`src/rtl/pipe_hazard_unit.sv`:
```
// Hazard detection and operand forwarding for the IF/ID/RR/EX/MA/WB pipeline.
// Tracks EX/MA/WB destination tags and drives stall, bubble, freeze and flush.
module pipe_hazard_unit #(
    parameter int DATA_W      = 16,
    parameter int REG_AW      = 3,
    parameter int ZERO_REG_EN = 0,
    parameter int CNT_W       = 16
) (
    input  logic              clk_i,
    input  logic              rst_ni,
    input  logic              rr_valid_i,
    input  logic [REG_AW-1:0] rr_sa_i,
    input  logic [REG_AW-1:0] rr_sb_i,
    input  logic              rr_use_a_i,
    input  logic              rr_use_b_i,
    input  logic [REG_AW-1:0] rr_dest_i,
    input  logic              rr_wr_en_i,
    input  logic              rr_is_load_i,
    input  logic [DATA_W-1:0] rf_a_data_i,
    input  logic [DATA_W-1:0] rf_b_data_i,
    input  logic [DATA_W-1:0] ex_result_i,
    input  logic [DATA_W-1:0] ma_result_i,
    input  logic [DATA_W-1:0] wb_result_i,
    input  logic              ex_wr_kill_i,
    input  logic              ex_busy_i,
    input  logic              branch_taken_i,
    output logic [DATA_W-1:0] fwd_a_data_o,
    output logic [DATA_W-1:0] fwd_b_data_o,
    output logic [1:0]        fwd_a_sel_o,
    output logic [1:0]        fwd_b_sel_o,
    output logic              stall_o,
    output logic              bubble_o,
    output logic              freeze_o,
    output logic              flush_o,
    output logic [CNT_W-1:0]  stall_cnt_o,
    output logic [CNT_W-1:0]  flush_cnt_o
);

    typedef struct packed {
        logic              valid;
        logic [REG_AW-1:0] dest;
        logic              wr_en;
        logic              is_load;
    } tag_t;

    localparam logic ZERO_HW = (ZERO_REG_EN != 0);

    localparam logic [1:0] SEL_RF = 2'd0;
    localparam logic [1:0] SEL_EX = 2'd1;
    localparam logic [1:0] SEL_MA = 2'd2;
    localparam logic [1:0] SEL_WB = 2'd3;

    tag_t ex_tag_q, ex_tag_d;
    tag_t ma_tag_q, ma_tag_d;
    tag_t wb_tag_q, wb_tag_d;

    logic [CNT_W-1:0] stall_cnt_q, stall_cnt_d;
    logic [CNT_W-1:0] flush_cnt_q, flush_cnt_d;

    logic live_a, live_b;
    logic ex_hit_a, ex_hit_b;
    logic ma_hit_a, ma_hit_b;
    logic wb_hit_a, wb_hit_b;
    logic ex_fwd_a, ex_fwd_b;
    logic load_use;
    logic stall, flush, freeze;
    logic [1:0] sel_a, sel_b;

    function automatic logic src_live(input logic [REG_AW-1:0] s, input logic use_bit);
        return use_bit && !(ZERO_HW && (s == '0));
    endfunction

    function automatic logic tag_hit(input tag_t t, input logic [REG_AW-1:0] s);
        return t.valid && t.wr_en && (t.dest == s);
    endfunction

    function automatic logic [1:0] pick_src(input logic ex_fwd, input logic ma_hit,
                                            input logic wb_hit);
        if (ex_fwd)      return SEL_EX;
        else if (ma_hit) return SEL_MA;
        else if (wb_hit) return SEL_WB;
        else             return SEL_RF;
    endfunction

    function automatic logic [DATA_W-1:0] fwd_mux(input logic [1:0] sel,
                                                  input logic [DATA_W-1:0] rf,
                                                  input logic [DATA_W-1:0] ex,
                                                  input logic [DATA_W-1:0] ma,
                                                  input logic [DATA_W-1:0] wb);
        case (sel)
            SEL_EX:  return ex;
            SEL_MA:  return ma;
            SEL_WB:  return wb;
            default: return rf;
        endcase
    endfunction

    // A load match in EX never forwards; the operand falls through to older stages
    // and the instruction is held for one cycle until the load reaches MA.
    always_comb begin
        live_a   = src_live(rr_sa_i, rr_use_a_i);
        live_b   = src_live(rr_sb_i, rr_use_b_i);
        ex_hit_a = live_a && tag_hit(ex_tag_q, rr_sa_i) && !ex_wr_kill_i;
        ex_hit_b = live_b && tag_hit(ex_tag_q, rr_sb_i) && !ex_wr_kill_i;
        ma_hit_a = live_a && tag_hit(ma_tag_q, rr_sa_i);
        ma_hit_b = live_b && tag_hit(ma_tag_q, rr_sb_i);
        wb_hit_a = live_a && tag_hit(wb_tag_q, rr_sa_i);
        wb_hit_b = live_b && tag_hit(wb_tag_q, rr_sb_i);
        ex_fwd_a = ex_hit_a && !ex_tag_q.is_load;
        ex_fwd_b = ex_hit_b && !ex_tag_q.is_load;

        sel_a = pick_src(ex_fwd_a, ma_hit_a, wb_hit_a);
        sel_b = pick_src(ex_fwd_b, ma_hit_b, wb_hit_b);

        load_use = rr_valid_i && ex_tag_q.is_load &&
                   ((ex_hit_a && !ex_fwd_a) || (ex_hit_b && !ex_fwd_b));

        // Reset gating keeps flush/freeze quiet while the tag pipe is being cleared.
        freeze = rst_ni && ex_busy_i;
        flush  = rst_ni && branch_taken_i && !ex_busy_i;
        stall  = load_use && !ex_busy_i && !branch_taken_i;
    end

    always_comb begin
        ex_tag_d = ex_tag_q;
        ma_tag_d = ma_tag_q;
        wb_tag_d = wb_tag_q;
        if (!freeze) begin
            wb_tag_d       = ma_tag_q;
            ma_tag_d       = ex_tag_q;
            ma_tag_d.wr_en = ex_tag_q.wr_en && !ex_wr_kill_i;
            if (rr_valid_i && !stall && !flush) begin
                ex_tag_d.valid   = 1'b1;
                ex_tag_d.dest    = rr_dest_i;
                ex_tag_d.wr_en   = rr_wr_en_i;
                ex_tag_d.is_load = rr_is_load_i;
            end else begin
                ex_tag_d.valid = 1'b0;
            end
        end
    end

    always_comb begin
        stall_cnt_d = stall_cnt_q;
        flush_cnt_d = flush_cnt_q;
        if (stall && (stall_cnt_q != '1)) stall_cnt_d = stall_cnt_q + CNT_W'(1);
        if (flush && (flush_cnt_q != '1)) flush_cnt_d = flush_cnt_q + CNT_W'(1);
    end

    always_ff @(posedge clk_i or negedge rst_ni) begin
        if (!rst_ni) begin
            ex_tag_q    <= '0;
            ma_tag_q    <= '0;
            wb_tag_q    <= '0;
            stall_cnt_q <= '0;
            flush_cnt_q <= '0;
        end else begin
            ex_tag_q    <= ex_tag_d;
            ma_tag_q    <= ma_tag_d;
            wb_tag_q    <= wb_tag_d;
            stall_cnt_q <= stall_cnt_d;
            flush_cnt_q <= flush_cnt_d;
        end
    end

    assign fwd_a_sel_o  = sel_a;
    assign fwd_b_sel_o  = sel_b;
    assign fwd_a_data_o = fwd_mux(sel_a, rf_a_data_i, ex_result_i, ma_result_i, wb_result_i);
    assign fwd_b_data_o = fwd_mux(sel_b, rf_b_data_i, ex_result_i, ma_result_i, wb_result_i);
    assign stall_o      = stall;
    assign bubble_o     = stall;
    assign freeze_o     = freeze;
    assign flush_o      = flush;
    assign stall_cnt_o  = stall_cnt_q;
    assign flush_cnt_o  = flush_cnt_q;

endmodule

```
`config.mk`:
```
export PLATFORM = asap7
export DESIGN_NAME = pipe_hazard_unit
export DESIGN_NICKNAME = d
export VERILOG_FILES = /design/src/rtl/pipe_hazard_unit.sv
export SDC_FILE = /design/constraint.sdc
export NUM_CORES = 1
export LEC_CHECK = 0
export BUFFER_PORTS_ARGS = -buffer_cell BUFx2_ASAP7_75t_R
export CAP_MARGIN = 20
export CELL_PAD_IN_SITES_DETAIL_PLACEMENT = 1
export CELL_PAD_IN_SITES_GLOBAL_PLACEMENT = 2
export CORE_MARGIN = 2
export CORE_UTILIZATION = 34
export CORNER = WC
export CTS_CLUSTER_DIAMETER = 30
export CTS_CLUSTER_SIZE = 16
export DETAILED_ROUTE_END_ITERATION = 7
export GPL_TIMING_DRIVEN = 0
export PLACE_DENSITY_LB_ADDON = 0.1
export RECOVER_POWER = 25
export SYNTH_ARGS = -nofsm -noshare
export SYNTH_HDL_FRONTEND = slang
export SYNTH_SLANG_ARGS = --single-unit
```
`constraint.sdc`:
```
# times in ps, capacitances in fF
create_clock -name clk_i -period 896 [get_ports clk_i]
set_input_delay 89.6 -clock clk_i [delete_from_list [all_inputs] [get_ports clk_i]]
set_output_delay 89.6 -clock clk_i [all_outputs]
set_load 5 [all_outputs]
```
==> results of run 1 <==
## routing by layer
layer	global-route usage	part of all wire	routed length, um	up-vias
M1	-	-	-	1800
M6	0	0	0	0
M3	0.1296	0.42	748	351
M5	0.02801	0.056	100	2
M4	0.03259	0.11	196	73
M7	0	0	0	-
M2	0.1812	0.42	754	2714
## worst paths after layout
kind | from | endpoint | cells after the start | slack (ps)
worst max-delay path | rst_ni | flush_o | 9 | 177
max in group asynchronous | rst_ni | flush_cnt_o[15] | 4 | 621
worst max register to register | ex_tag_q[2] | stall_cnt_o[8] | 7 | 411
min in group clk_i | rr_is_load_i | ex_tag_q[0] | 2 | 35
worst min-delay path | rst_ni | stall_cnt_o[4] | 2 | 26
worst min register to register | flush_cnt_o[15] | flush_cnt_o[15] | 1 | 86
## report_power, final
part | switching (mW) | total (mW) | internal (mW)
Sequential | 0.00669 | 0.0553 | 0.0485
Combinational | 0.0310 | 0.0593 | 0.0276
Clock | 0.0143 | 0.0223 | 0.00797
Total | 0.0520 | 0.137 | 0.0841
## sequential cells by signal, summed over array words and instances, names as in the netlist
name and cells:
flush_cnt_o 16, stall_cnt_o 16, ex_tag_q 6, wb_tag_q 5
ma_tag_q 5
## critical path, delay by kind of cell
| kind | cells | cell delay, ps |
|---|---|---|
| and+or+nand+nor | 1 | 69 |
| buffers and inverters | 8 | 457 |
## synth_stat cells (3+ instances only)
library cell | n | area [um2]
BUFx6f | 5 | 0.7290
XNOR2x1 | 10 | 1.750
XOR2x2 | 12 | 1.925
OR3x1 | 16 | 1.400
INVx1 | 40 | 1.750
OAI21x1 | 9 | 1.050
AO21x2 | 5 | 0.5103
NOR3x1 | 3 | 0.4811
AO22x1 | 6 | 0.7873
AO32x1 | 20 | 2.333
OR4x1 | 10 | 1.021
AO222x2 | 12 | 2.100
DFFASRHQNx1 | 48 | 18.20
AO221x1 | 13 | 1.895
AND2x2 | 6 | 0.5249
OR2x2 | 27 | 2.362
OR5x1 | 3 | 0.3499
XNOR2x2 | 16 | 2.566
BUFx3 | 11 | 0.9623
AO21x1 | 17 | 1.487
AND3x1 | 15 | 1.312
BUFx2 | 16 | 1.166
AND4x1 | 11 | 1.123
NOR2x1 | 13 | 1.137
OA21x2 | 7 | 0.7144
AOI21x1 | 14 | 1.633
XOR2x1 | 3 | 0.5249
NAND2x1 | 8 | 0.6998
## cells by family after synthesis
kind of cell / Yosys count / synth area share
DFF: 48 / 0.3317
and+or+nand+nor: 122 / 0.2196
buffers and inverters: 72 / 0.08400
other: 1 / 0.0007974
AOI/OAI and AO/OA: 107 / 0.2406
xor gates and xnor gates: 41 / 0.1233
## cell type report
cell class                      count  share of cell area
Multi-Input combinational cell    270              0.4401
Sequential cell                    48              0.2502
Timing Repair Buffer              173              0.1735
Buffer                             32             0.03930
Tap cell                           92             0.03690
Tie cell                           48             0.02888
Inverter                           40             0.02406
Clock buffer                        5            0.007018
==> results by group, run 1 <==
Die
  – Die Y: 16.70 um
  – DIE AREA: 278.9 um2
  – I/O pin total: 171
  – Rows: 46
  – Core area: 156.9 um2
  – Starting density of the core: 0.3495
  – Die width: 16.70 um

Logic synthesis
  – Yosys cell types: 39
  – Synth async-reset ratio: 1.000
  – Syn Std Cell Area: 54.85 um2
  – Main synth FF type: DFFASRHQNx1
  – Seq/Total Area, Yosys: 0.3317
  – Avg Cell Area, Syn: 0.1403 um2
  – Seq cells post-synth: 48
  – YS warnings: 1
  – Post-synthesis instance total: 391

Drt
  – Routed wire per std cell: 2.541 um
  – DRT Pass-1 Iters: 4
  – Post-Route WL: 1799 um
  – Via-per-instance ratio: 6.977
  – DRC Markers: 0
  – DRT antenna net count: 0
  – Initial drt markers: 165
  – Vias: 4940

Clocking
  – CTS clk-pin slew, worst paths: 38 ps
  – Skew-Pair Late Insertion Delay: 82 ps
  – CTS tree: built
  – CTS Hold Bufs: 1
  – Clock Path Buffers: 2
  – H-tree levels: 2
  – Clk sinks: 48
  – CTS resizes: 0
  – Root buffer cell: BUFx4
  – Total CTS buffers: 5
  – Post-CTS setup buffers: 0

Job
  – Max_cap viols: 0

Placement
  – RD Place Congestion: 0.5702
  – IO Port Bufs: 170
  – HPWL Detailed: 1477 um
  – DP Worst Slack: 282.2 ps
  – Post-Place Cells: 702
  – Area post-placement: 72.49 um2

Layout
  – Number of nets in the layout: 717
  – Total inserted antenna cells: 0
  – Post-route insts no fill: 708
  – Layout cell share with drive strength beyond 1: 0.4935
  – Finished Core Util: 0.4633
  – Fin area: 72.71 um2
  – Commonest non-fill, non-tap cell in the layout: BUFx2
  – P&R area growth vs syn: 32.56%
  – # fillers: 1113
  – Area of the multi-input gates: 32.00 um2
  – Most frequent cells in the layout: BUFx2, DFFASRHQNx1, TIEHIx1
  – Register area: 18.20 um2

STA
  – Max Freq: 1390 MHz
  – Final worst setup slack: 176.8 ps
  – Final min period: 719.2 ps
  – Final Hold Fails: 0
  – Slew margin rel.: 0.5002
  – Fin Clk Skew: 5.239 ps
  – Worst-Margin Slew: 159.9 ps
  – Setup TNS: 0 ps
  – Min Hold Slack: 26.33 ps
  – RSZ-0062 raised after global routing: false
  – Final worst-path cycle share: 0.8026
  – Endpoints failing setup: 0
  – Fin. max-slew vios: 0

Worst setup path
  – CP startpoint kind: primary input
  – Slowest cell delay on critical path: 108 ps
  – WP data arrival: 630 ps
  – CP dominant cell by count: BUFx2
  – CP max FO: 22
  – CP max stage cell: BUFx2
  – CP cell instances: BUFx2 > BUFx2 > BUFx2 > BUFx2 > INVx1 > OR3x1 > BUFx2 > INVx1 > BUFx2
  – Critical Path End Type: output pin
  – WP data required: 806 ps
  – WS Path Type: in -> out

Global routing
  – Number of global-route vias before repair: 4620
  – Total track usage: 0.07549
  – First-pass GRT wire length: 2718 um
  – Largest net degree at the start of global routing: 23
  – Gr ovfl total: 0

Outcome
  – Outcome: complete, no violations

Worst hold path
  – Worst hold path type: in -> async

Power
  – Tot Pwr: 0.1369 mW
  – Pwr Density: 1882 nW/um2
  – Leak: 802.5 nW
  – Max VDD drop: 0.0006519 V
Power figures use the tool's default switching activity.
==> inputs of run 2 (changes only) <==
--- a/config.mk
+++ b/config.mk
@@ -5,12 +5,13 @@
 export SDC_FILE = /design/constraint.sdc
 export NUM_CORES = 1
 export LEC_CHECK = 0
+export ABC_AREA = 1
 export BUFFER_PORTS_ARGS = -buffer_cell BUFx2_ASAP7_75t_R
 export CAP_MARGIN = 20
 export CELL_PAD_IN_SITES_DETAIL_PLACEMENT = 1
 export CELL_PAD_IN_SITES_GLOBAL_PLACEMENT = 2
 export CORE_MARGIN = 2
-export CORE_UTILIZATION = 34
+export CORE_UTILIZATION = 29
 export CORNER = WC
 export CTS_CLUSTER_DIAMETER = 30
 export CTS_CLUSTER_SIZE = 16
==> constraint.sdc (replaced) <==
# times in ps, capacitances in fF
create_clock -name clk_i -period 640 [get_ports clk_i]
set_input_delay 64 -clock clk_i [delete_from_list [all_inputs] [get_ports clk_i]]
set_output_delay 64 -clock clk_i [all_outputs]
set_load 5 [all_outputs]
==> results by group, run 2 <==
Clocking
  – Total CTS buffers: 5 (unchanged)
  – Clk sinks: 48 (unchanged)
  – Skew-Pair Late Insertion Delay: 88 ps (+6 ps)
  – Clock Path Buffers: 2 (unchanged)
  – CTS clk-pin slew, worst paths: 47 ps (+9 ps)
  – H-tree levels: 2 (unchanged)
  – CTS tree: built
  – Root buffer cell: BUFx4

Worst setup path
  – Slowest cell delay on critical path: 106 ps (about the same)
  – Worst Setup SP: ex_tag_q[2]
  – CP endpoint: fwd_b_data_o[12]
  – CP max stage cell: DFFASRHQNx1
  – CP startpoint kind: register
  – Critical Path End Type: output pin
  – CP cell instances: BUFx3 > XOR2x2 > NAND3x1 > NOR2x2 > BUFx6f > NOR2x2 > BUFx6f > NAND2x1 > NAND3x1 > BUFx2
  – Register-to-Register Path Depth: 6 (-1)
  – Worst R2R End: flush_cnt_o[0]
  – WP data required: 576 ps (-230 ps)
  – CP max FO: 10 (-55%)
  – WS Path Type: reg -> out
  – FF-to-FF Start: flush_cnt_o[0]
  – R2r setup slk: 124 ps (-287 ps)
  – WP data arrival: 550 ps (-80 ps)

Power
  – Pwr Density: 3007 nW/um2 (+60%)
  – Switching pwr: 0.1128 mW (+120%)
  – Max VDD drop: 0.0008499 V (+30%)
  – Total internal power: 0.1446 mW (+72%)
  – Clk pwr share: 0.159 (-0.004)
  – Leak: 944.8 nW (+18%)
  – Tot Pwr: 0.2583 mW (+89%)
  – Switching Share: 0.4366 (+0.05686)
  – Comb pwr share: 0.524 (+0.091)
  – Reg power frac: 0.317 (-0.087)

Layout
  – Commonest non-fill, non-tap cell in the layout: BUFx2
  – # fillers: 1427 (+28%)
  – P&R area growth vs syn: 33.48%
  – Most frequent cells in the layout: BUFx2, NAND2x1, DFFASRHQNx1, TIEHIx1, INVx1
  – Layout cell share with drive strength beyond 1: 0.4321 (-0.06144)
  – Number of nets in the layout: 834 (+16%)
  – Finished Core Util: 0.3982 (-0.06509)
  – Total inserted antenna cells: 0 (unchanged)

Drt
  – Vias: 5215 (+5.6%)
  – Initial drt markers: 74 (-55%)
  – Routed wire per std cell: 2.425 um (-4.5%)
  – Post-Route WL: 2047 um (+14%)
  – DRT antenna net count: 0 (unchanged)
  – Via-per-instance ratio: 6.179 (-11%)
  – DRC Markers: 0 (unchanged)
  – DRT Pass-1 Iters: 3 (-1)

Logic synthesis
  – Synth area leader: DFFASRHQNx1
  – Most frequent cell after synthesis: NAND2x1
  – Synth async-reset ratio: 1.000 (unchanged)
  – Avg Cell Area, Syn: 0.1335 um2 (-4.8%)
  – Synth top area share: 0.2827 (-0.04900)
  – Main combinational cell family by area after synthesis: simple AND/OR/NAND/NOR gates
  – Simple-gate area share of the yosys netlist: 0.3448 (+0.1252)
  – Seq/Total Area, Yosys: 0.2827 (-0.04900)
  – Yosys cell types: 32 (-18%)
  – Seq cells post-synth: 48 (unchanged)
  – Syn Std Cell Area: 64.36 um2 (+17%)
  – Compound-Gate Fraction of Synth Area: 0.2000 (-0.04052)
  – YS warnings: 1 (unchanged)
  – Commonest cells post-synth: NAND2x1, DFFASRHQNx1, INVx1
  – Main synth FF type: DFFASRHQNx1
  – Adder-cell area share of the yosys netlist: 0 (unchanged)
  – Synth area leaders: DFFASRHQNx1, NAND2x1, XOR2x2, AOI22x1, NAND3x1
  – Xor and xnor fraction of the mapped netlist area: 0.1074 (-0.01595)
  – Post-synthesis instance total: 482 (+23%)

STA
  – RSZ-0062 raised after global routing: false
  – Final Hold Fails: 0 (unchanged)
  – Max Freq: 1629 MHz
  – Endpoints failing setup: 0 (unchanged)
  – Fin. max-slew vios: 0 (unchanged)
  – Worst-Margin Slew: 183.1 ps (+23.12 ps)
  – Final min period: 614.0 ps
  – Setup TNS: 0 ps (unchanged)
  – Final worst-path cycle share: 0.9593
  – Fin Clk Skew: 8.532 ps (+3.293 ps)
  – Slew margin rel.: 0.4279 (-0.07224)

Placement
  – RD Place Congestion: 0.5518 (-3.2%)
  – HPWL Detailed: 1668 um (+13%)
  – IO Port Bufs: 170 (unchanged)

Global routing
  – Number of global-route vias before repair: 5156 (+12%)
  – Largest net degree at the start of global routing: 28 (+22%)
  – Total track usage: 0.06749 (-0.007995)
  – First-pass GRT wire length: 3043 um (+12%)
  – Gr ovfl total: 0 (unchanged)

Job
  – Max_cap viols: 0 (unchanged)

Die
  – DIE AREA: 357.1 um2 (+28%)
  – Starting density of the core: 0.2983 (-0.05118)
  – Rows: 54 (+17%)
  – Die Y: 18.90 um (+13%)
  – I/O pin total: 171 (unchanged)
  – Die width: 18.90 um (+13%)
  – Core area: 215.7 um2 (+37%)

Outcome
  – Outcome: complete, no violations

Worst hold path
  – Worst hold path type: in -> reg
## run 2: cell count changes after synthesis, moves of 16 or more
| cell | change |
|---|---|
| NAND3x1 | +24 |
| AND2x2 | +16 |
| NAND2x1 | +81 |
| AOI22x1 | +35 |
| NOR2x1 | +27 |
| AO32x1 | -20 |
| XOR2x2 | +26 |
| OR2x2 | -27 |
## run 2: logic make-up after synthesis
logic type	count (synthesis)
buffers and inverters	71
AOI/OAI and AO/OA	104
and+or+nand+nor	215
xor gates and xnor gates	43
DFF	48
other	1
## run 2: critical path: cells and delay by family (launching register included)
kind                      cells  cell delay [ps]
and+or+nand+nor               5              141
DFF                           1              106
xor gates and xnor gates      1               43
buffers and inverters         4              164
## run 2: how the worst min path moves through the flow
stage                               start         endpoint  cells after the start
final                        ex_wr_kill_i      ma_tag_q[1]                      3
after global routing         ex_wr_kill_i      ma_tag_q[1]                      3
after CTS                          rst_ni      wb_tag_q[5]                      2
after detailed placement           rst_ni      wb_tag_q[5]                      1
after global placement    stall_cnt_o[14]  stall_cnt_o[14]                      1
after floorplan                    rst_ni      ex_tag_q[0]                      0
## run 2: power groups by stage
stage | logic, mW | clock network (mW) | registers (mW)
floorplan | 0.0972 | 0 | 0.0828
global placement | 0.131 | 0 | 0.0842
detailed placement | 0.132 | 0 | 0.0844
CTS | 0.136 | 0.0427 | 0.0821
global route | 0.142 | 0.0444 | 0.0831
finish | 0.135 | 0.0411 | 0.0819
## run 2: final cells by class
cell class                 count  area (um2)  area share
multi-input combinational    362       42.15      0.4907
sequential                    48       18.20      0.2118
timing repair buffer         200       15.13      0.1762
tap                          108       3.149     0.03666
inverter                      54       2.522     0.02936
tie                           48       2.100     0.02444
buffer                        16       1.793     0.02088
clock buffer                   6      0.6853    0.007977
clock inverter                 2      0.1750    0.002037
## run 2: per-layer routing
layer	part of all wire	global-route usage	routed length, um
M4	0.092	0.03122	188
M7	0	0	0
M3	0.44	0.1255	900
M5	0.075	0.03230	153
M2	0.39	0.1431	804
M6	0	0	0
## run 2: per-stage QoR
stage	std cells	hold WS (ps)	cell area (um2)	setup WS, ps
detailed placement	808	90.91	82.29	63.29
CTS	835	4.157	84.94	0.8317
global route	844	10.81	85.91	0.04868
finish	844	15.32	85.91	26.04
global placement	807	91.42	81.95	16.71
floorplan	529	35.75	66.41	131.8
## run 2: repair_timing
action	CTS	global route
endpoints found under the hold margin	30	0
setup buffers	14	8
resized for setup	8	23
setup endpoints to repair	30	33
cloned	0	1
pin swaps	2	2
hold buffers	6	0
==> inputs of run 3 (changes only) <==
--- a/config.mk
+++ b/config.mk
@@ -10,6 +10,7 @@
 export CAP_MARGIN = 20
 export CELL_PAD_IN_SITES_DETAIL_PLACEMENT = 1
 export CELL_PAD_IN_SITES_GLOBAL_PLACEMENT = 2
+export CORE_ASPECT_RATIO = 1.4
 export CORE_MARGIN = 2
 export CORE_UTILIZATION = 29
 export CORNER = WC
@@ -19,6 +20,7 @@
 export GPL_TIMING_DRIVEN = 0
 export PLACE_DENSITY_LB_ADDON = 0.1
 export RECOVER_POWER = 25
+export SKIP_LAST_GASP = 1
 export SYNTH_ARGS = -nofsm -noshare
 export SYNTH_HDL_FRONTEND = slang
 export SYNTH_SLANG_ARGS = --single-unit
==> results by group, run 3 (synthesis gave the netlist of run 2 again) <==
Worst hold path
  – Hold path start: rr_is_load_i
  – Worst hold path type: in -> reg

Drt
  – DRC Markers: 0 (unchanged)
  – Routed wire per std cell: 2.334 um (-3.8%)
  – Vias: 5291 (+1.5%)
  – Post-Route WL: 2040 um (-0.34%)
  – DRT Pass-1 Iters: 4 (+1)
  – Initial drt markers: 44 (-41%)
  – DRT antenna net count: 0 (unchanged)
  – Via-per-instance ratio: 6.054 (-2.0%)

Clocking
  – CTS tree: built
  – Total CTS buffers: 5 (unchanged)
  – Skew-Pair Late Insertion Delay: 89 ps (about the same)
  – H-tree levels: 2 (unchanged)
  – Root buffer cell: BUFx4
  – Clk sinks: 48 (unchanged)
  – CTS clk-pin slew, worst paths: 42 ps (-5 ps)
  – Clock Path Buffers: 2 (unchanged)

Worst setup path
  – WP data required: 576 ps (about the same)
  – FF-to-FF Start: flush_cnt_o[0]
  – CP startpoint kind: register
  – CP max FO: 10 (unchanged)
  – WP data arrival: 555 ps (+5 ps)
  – Worst Setup SP: ex_tag_q[2]
  – Critical Path End Type: output pin
  – WS Path Type: reg -> out

Placement
  – RD Place Congestion: 0.5487 (-0.56%)
  – Post-Place Cells: 829 (+2.6%)
  – HPWL Detailed: 1678 um (+0.59%)
  – IO Port Bufs: 170 (unchanged)

Layout
  – Most frequent cells in the layout: BUFx2, NAND2x1, DFFASRHQNx1, TIEHIx1, INVx1
  – P&R area growth vs syn: 36.02%
  – Total inserted antenna cells: 0 (unchanged)
  – Post-route insts no fill: 874 (+3.6%)
  – # fillers: 1470 (+3.0%)
  – Layout cell share with drive strength beyond 1: 0.4410 (+0.008954)
  – Number of nets in the layout: 844 (+1.2%)
  – Commonest non-fill, non-tap cell in the layout: BUFx2

STA
  – Setup TNS: 0 ps (unchanged)
  – RSZ-0062 raised after global routing: true
  – Slew margin rel.: 0.4378 (+0.009862)
  – Fin. max-slew vios: 0 (unchanged)
  – Worst-Margin Slew: 179.9 ps (-3.156 ps)
  – Final min period: 619.1 ps (+5.139 ps)
  – Max Freq: 1615 MHz (-0.83%)
  – Final Hold Fails: 0 (unchanged)
  – Endpoints failing setup: 0 (unchanged)
  – Fin Clk Skew: 7.887 ps (-0.6446 ps)
  – Final worst-path cycle share: 0.9673 (+0.008030)

Power
  – Max VDD drop: 0.001256 V (+48%)
  – Pwr Density: 2986 nW/um2 (-0.72%)
  – Leak: 970.2 nW (+2.7%)

Global routing
  – Total track usage: 0.06715 (-0.0003416)
  – Number of global-route vias before repair: 5210 (+1.0%)
  – Gr ovfl total: 0 (unchanged)
  – Largest net degree at the start of global routing: 22 (-21%)
  – First-pass GRT wire length: 3019 um (-0.79%)

Outcome
  – Outcome: complete, no violations

Die
  – Die width: 16.59 um (-12%)
  – Starting density of the core: 0.2973 (-0.001045)
  – I/O pin total: 171 (unchanged)
  – Rows: 64 (+19%)
  – DIE AREA: 358.8 um2 (+0.48%)
  – Core area: 216.5 um2 (+0.35%)
  – Die Y: 21.63 um (+14%)

Job
  – Max_cap viols: 0 (unchanged)
-- run 3: cell types whose count changed in the layout (fill, tap and decap cells not counted), sizes merged --
cell	change
BUF	+10
-- run 3: timing repair --
item / 4_1_cts / 5_1_grt
setup endpoints to repair: 30 / 34
hold buffers: 5 / 1
endpoints found under the hold margin: 16 / 1
gates cloned: 0 / 1
setup buffers: 18 / 13
resized for setup: 6 / 31
pin swaps: 2 / 4
-- run 3: critical path, stage by stage (launching register included) --
cell,delay [ps]
DFFASRHQNx1,100
BUFx3,37
XNOR2x2,47
NOR2x2,18
NAND3x1,31
NOR2x1,38
BUFx6f,43
BUFx4f,47
INVx1,28
AND2x2,33
BUFx2,42
-- run 3: where the power goes --
| group | switching [mW] | total [mW] | internal (mW) |
|---|---|---|---|
| combinational | 0.0770 | 0.137 | 0.0595 |
| clock | 0.0248 | 0.0423 | 0.0174 |
| sequential | 0.0119 | 0.0818 | 0.0698 |
-- run 3: path summary, 6_finish.rpt --
path	to	slack (ps)	depth (start not counted)
setup / recovery	fwd_a_sel_o[1]	21	10
hold / removal	ex_tag_q[0]	5	2
setup reg to reg	flush_cnt_o[0]	120	6
hold reg to reg	stall_cnt_o[14]	93	1
max in group asynchronous	stall_cnt_o[5]	453	4
min in group asynchronous	wb_tag_q[1]	25	3
-- run 3: final cells by class --
type,instances,area [um2],area share
inverter,54,2.522,0.02881
buffer,16,1.764,0.02015
sequential,48,18.20,0.2079
tie,48,2.100,0.02398
tap,128,3.732,0.04264
clock inverter,2,0.1604,0.001832
timing repair buffer,210,16.07,0.1835
multi-input combinational,362,42.28,0.4830
clock buffer,6,0.7144,0.008161
-- run 3: layer usage --
layer	part of all wire	wire length (um)	GRT usage	up-vias
M7	0	0	0	-
M6	0	0	0	0
M5	0.044	90	0.02158	0
M4	0.10	210	0.03130	61
M3	0.47	963	0.1354	268
M2	0.38	775	0.1384	2913
M1	-	-	-	2049
-- run 3: per-stage QoR --
step                setup WS (ps)  hold slack, ps  instance area, um2    util  power, mW
finish                      20.90           4.625               87.54  0.4044     0.2614
detailed placement          57.15           73.34               83.08  0.3838     0.2172
floorplan                   131.8           35.75               66.41       -     0.1800
global route               -5.226          0.1331               87.54  0.4044     0.2725
CTS                        -5.431          0.1734               85.92  0.3969     0.2629
global placement            22.47           91.59               82.54  0.3813     0.2154
